**src/rtl/cpu_pkg.sv**
```systemverilog
// Shared CPU definitions: opcode constants, ALU op encodings, the packed
// control-strobe struct and the opcode-to-controls decode function.
package cpu_pkg;

  localparam int unsigned OPW = 3;

  localparam logic [OPW-1:0] OP_NOP = 3'b000;
  localparam logic [OPW-1:0] OP_ADD = 3'b100;
  localparam logic [OPW-1:0] OP_SUB = 3'b101;
  localparam logic [OPW-1:0] OP_LW  = 3'b110;
  localparam logic [OPW-1:0] OP_SW  = 3'b111;

  localparam logic ALUOP_ADD = 1'b0;
  localparam logic ALUOP_SUB = 1'b1;

  // Field order sets the packed bit order: registerwrite is the MSB.
  typedef struct packed {
    logic registerwrite;
    logic aluop;
    logic alusrc;
    logic memw;
    logic mem2reg;
  } ctrl_t;

  // Pure decode. Reserved opcodes and opcodes with unknown bits fall to the
  // default branch and produce all-zero (NOP) controls.
  function automatic ctrl_t decode_op(input logic [OPW-1:0] opcode);
    ctrl_t c;
    c = '0;
    case (opcode)
      OP_ADD: begin
        c.registerwrite = 1'b1;
        c.aluop         = ALUOP_ADD;
      end
      OP_SUB: begin
        c.registerwrite = 1'b1;
        c.aluop         = ALUOP_SUB;
      end
      OP_LW: begin
        c.registerwrite = 1'b1;
        c.aluop         = ALUOP_ADD;
        c.alusrc        = 1'b1;
        c.mem2reg       = 1'b1;
      end
      OP_SW: begin
        c.aluop  = ALUOP_ADD;
        c.alusrc = 1'b1;
        c.memw   = 1'b1;
      end
      default: c = '0;
    endcase
    return c;
  endfunction

endpackage

```
**src/rtl/instruction_decode.sv**
```systemverilog
// Main control decoder: registers the decoded control strobes of inst.
// Ports:
//   sysclk        - system clock, rising edge
//   reset         - synchronous active-high reset, clears all outputs
//   inst          - 3-bit opcode
//   registerwrite - register-file write enable
//   aluop         - ALU op (0 add, 1 subtract)
//   alusrc        - ALU B source (0 rs2, 1 immediate)
//   memw          - data-memory write enable
//   mem2reg       - writeback select (0 ALU, 1 memory)
module instruction_decode
  import cpu_pkg::*;
(
  input  logic           sysclk,
  input  logic           reset,
  input  logic [OPW-1:0] inst,
  output logic           registerwrite,
  output logic           aluop,
  output logic           alusrc,
  output logic           memw,
  output logic           mem2reg
);

  ctrl_t ctrl_q;

  // Single register stage; reset wins over decode.
  always_ff @(posedge sysclk) begin
    if (reset) ctrl_q <= '0;
    else       ctrl_q <= decode_op(inst);
  end

  assign registerwrite = ctrl_q.registerwrite;
  assign aluop         = ctrl_q.aluop;
  assign alusrc        = ctrl_q.alusrc;
  assign memw          = ctrl_q.memw;
  assign mem2reg       = ctrl_q.mem2reg;

endmodule

```
**config.mk**
```make
export PLATFORM = ihp-sg13g2
export DESIGN_NAME = instruction_decode
export DESIGN_NICKNAME = d
export VERILOG_FILES = /design/src/rtl/cpu_pkg.sv /design/src/rtl/instruction_decode.sv
export SDC_FILE = /design/constraint.sdc
export NUM_CORES = 1
export LEC_CHECK = 0
export BUFFER_PORTS_ARGS = -buffer_cell sg13g2_buf_2
export CAP_MARGIN = 20
export CORE_AREA = 18 18 81 84
export DETAILED_ROUTE_END_ITERATION = 8
export DIE_AREA = 0 0 99 102
export SYNTH_ARGS = -nofsm -noshare
export SYNTH_HDL_FRONTEND = slang
export SYNTH_SLANG_ARGS = --single-unit
export TNS_END_PERCENT = 50
```
**constraint.sdc**
```tcl
create_clock -name sysclk -period 0.8 [get_ports sysclk]
set_input_delay 0.16 -clock sysclk [delete_from_list [all_inputs] [get_ports sysclk]]
set_output_delay 0.16 -clock sysclk [all_outputs]
set_load 0.005 [all_outputs]
```
==> reports/results.txt <==
Seq cells post-synth - 5
Die Height - 102 um
ANT cells - 0
Via-per-instance ratio - 4.23
Die width - 99 um
Worst Path Arrival - 0.39 ns
Crit. Startpoint - alusrc$_SDFF_PP0_
Synth top area share - 73.4%
Max clock buf depth - 2
Critical-path cell list - buf_2
Area of the core - 0.00401 mm2
Relative slew margins - 96.8%
IO Port Bufs - 9
Min Tclk post-route - 0.546 ns
Max_cap viols - 0
Worst min path class - in2reg
Crit path capture type - primary output
Synthesized cell area - 334 um2
Metal4 usage - 0%
Max FO, Critical Path - 1
Initial core utilization - 8.33%
Leakage power - 220 nW
First-pass iteration count of the detailed router - 2
Fmax - 1830 MHz
Clock transition at path regs - 0.04 ns
Worst Path Buf+Inv - 1
Routability cong. - 0.470
Synth top area cells - dfrbpq_1 (73%), nor3_1 (5.4%), nor3_2 (4.9%)
Antenna violations before repair - 0
Aggregate global-route resource usage - 0.960%
Pin count of the biggest net entering global routing - 5
Netlist cell types - 9
Slowest CP cell - dfrbpq_1
Post-synth top flop - dfrbpq_1
CTS buffer count - 3
Number of buffers inserted by post-CTS setup repair - 0
FF+latch area - 245 um2
Metal3 usage - 2.08%
Fillers - 311
Final core utilization - 11.9%
Metal2 GRT Util - 1.69%
Wire per inst - 20.5 um
Share of cells above drive strength 1 - 48.4%
Total vias in the final route - 131
CTS tree - built
P per Cell Area - 1080 mW/mm2
Post-synth top area cell - dfrbpq_1
First-pass GRT wire length - 878 um
Cells after Synth - 14
CP top delay family - flip-flops
DP Cell Count - 27
Seq/Total Area, Yosys - 73.4%
Status - finished, final reports clean
Crit path required time - 0.64 ns
IO Pins - 10
Hold_sp - inst[0]
Post-route clock period utilization - 68.2%
Root buf cell - buf_2
Detailed router's first-iteration violation count - 13
Vias in the first global route - 130
Total congestion overflow - 0
RSZ-0062 raised after global routing - no
Synth warn - 1
Routed Wire Length - 634 um
Fin. Hold Viols - 0
Htree depth - 1
Clock sinks - 5
Syn avg cell area - 23.8 um2
Layout area overhead - 42.9%
Setup violations, final - 0
IR drop worst, VDD - 0.327 mV
Setup CP Type - reg2out
DRC - 0
Worst Tran Pin Value - 0.0813 ns
Max-slew violations - 0
Crit start category - register
Final Worst Setup Slack - 0.254 ns
# Taps - 0
CP max stage delay - 0.17 ns
CTS resizes - 0
Full die area - 0.0101 mm2
Post-Layout Cell Count - 31
Post-cts hold buffer count - 0
Max-fanout violation count - 0
Core Rows - 17
Antenna viol nets, final - 0
Synth cell count leaders - dfrbpq_1 (5), nor3_1 (2)
Area of the multi-input gates - 76.2 um2
Gr busiest metal - Metal3
Most frequent cell after synthesis - dfrbpq_1
Setup_tns - 0 ns
# nets final - 37
Placement Setup Slack - 0.262 ns
-- cells in the final DEF (no fill, tap or decap) --
cell type	count
dfrbpq_1	5
nor3_2	1
inv_1	2
a21oi_1	1
nor3_1	2
nand2_2	1
nand2b_2	1
tiehi	5
buf_2	12
nor2_1	1
-- metal layers --
metal   wire length [um]  up-vias
Metal1                 -       77
Metal2               209       54
Metal3               425        0
Metal4                 0        0
Metal5                 0        -
-- power by group --
part / internal [W] / switching [W] / total, W
logic: 0.0000129 / 0.0000138 / 0.0000267
registers: 0.000347 / 0.00000103 / 0.000348
clock network: 0.0000772 / 0.0000613 / 0.000139
total: 0.000437 / 0.0000761 / 0.000514
-- worst paths after layout --
kind | slack, ns | cells past startpoint | endpoint
worst min-delay path | 0.15 | 2 | mem2reg$_SDFF_PP0_
worst max-delay path | 0.25 | 1 | alusrc
-- cell type report --
class | count | area share (%)
Sequential cell | 5 | 51.3
Timing Repair Buffer | 9 | 17.1
Multi-Input combinational cell | 7 | 16.0
Tie cell | 5 | 7.60
Clock buffer | 3 | 5.70
Clock inverter | 1 | 1.14
Inverter | 1 | 1.14
-- logic make-up after synthesis --
kind of cell,after synthesis,share of synthesized area (%)
compound gates,1,2.72
simple gates,6,20.1
buf+inv,1,1.63
other cells,1,2.17
flops,5,73.4
-- state kept, by name, summed over array words and instances (netlist names) --
name,cells
aluop,1
alusrc,1
mem2reg,1
memw,1
registerwrite,1
-- stage by stage --
| stage | hold slack, ns | total power, W | instance area [um2] |
|---|---|---|---|
| finish | 0.149 | 0.000514 | 477 |
| global route | 0.151 | 0.000538 | 477 |
| CTS | 0.148 | 0.000517 | 477 |
| detailed placement | 0.298 | 0.000379 | 445 |
| global placement | 0.300 | 0.000378 | 445 |
| floorplan | 0.216 | 0.000361 | 363 |
(Power assumes the default switching activity.)
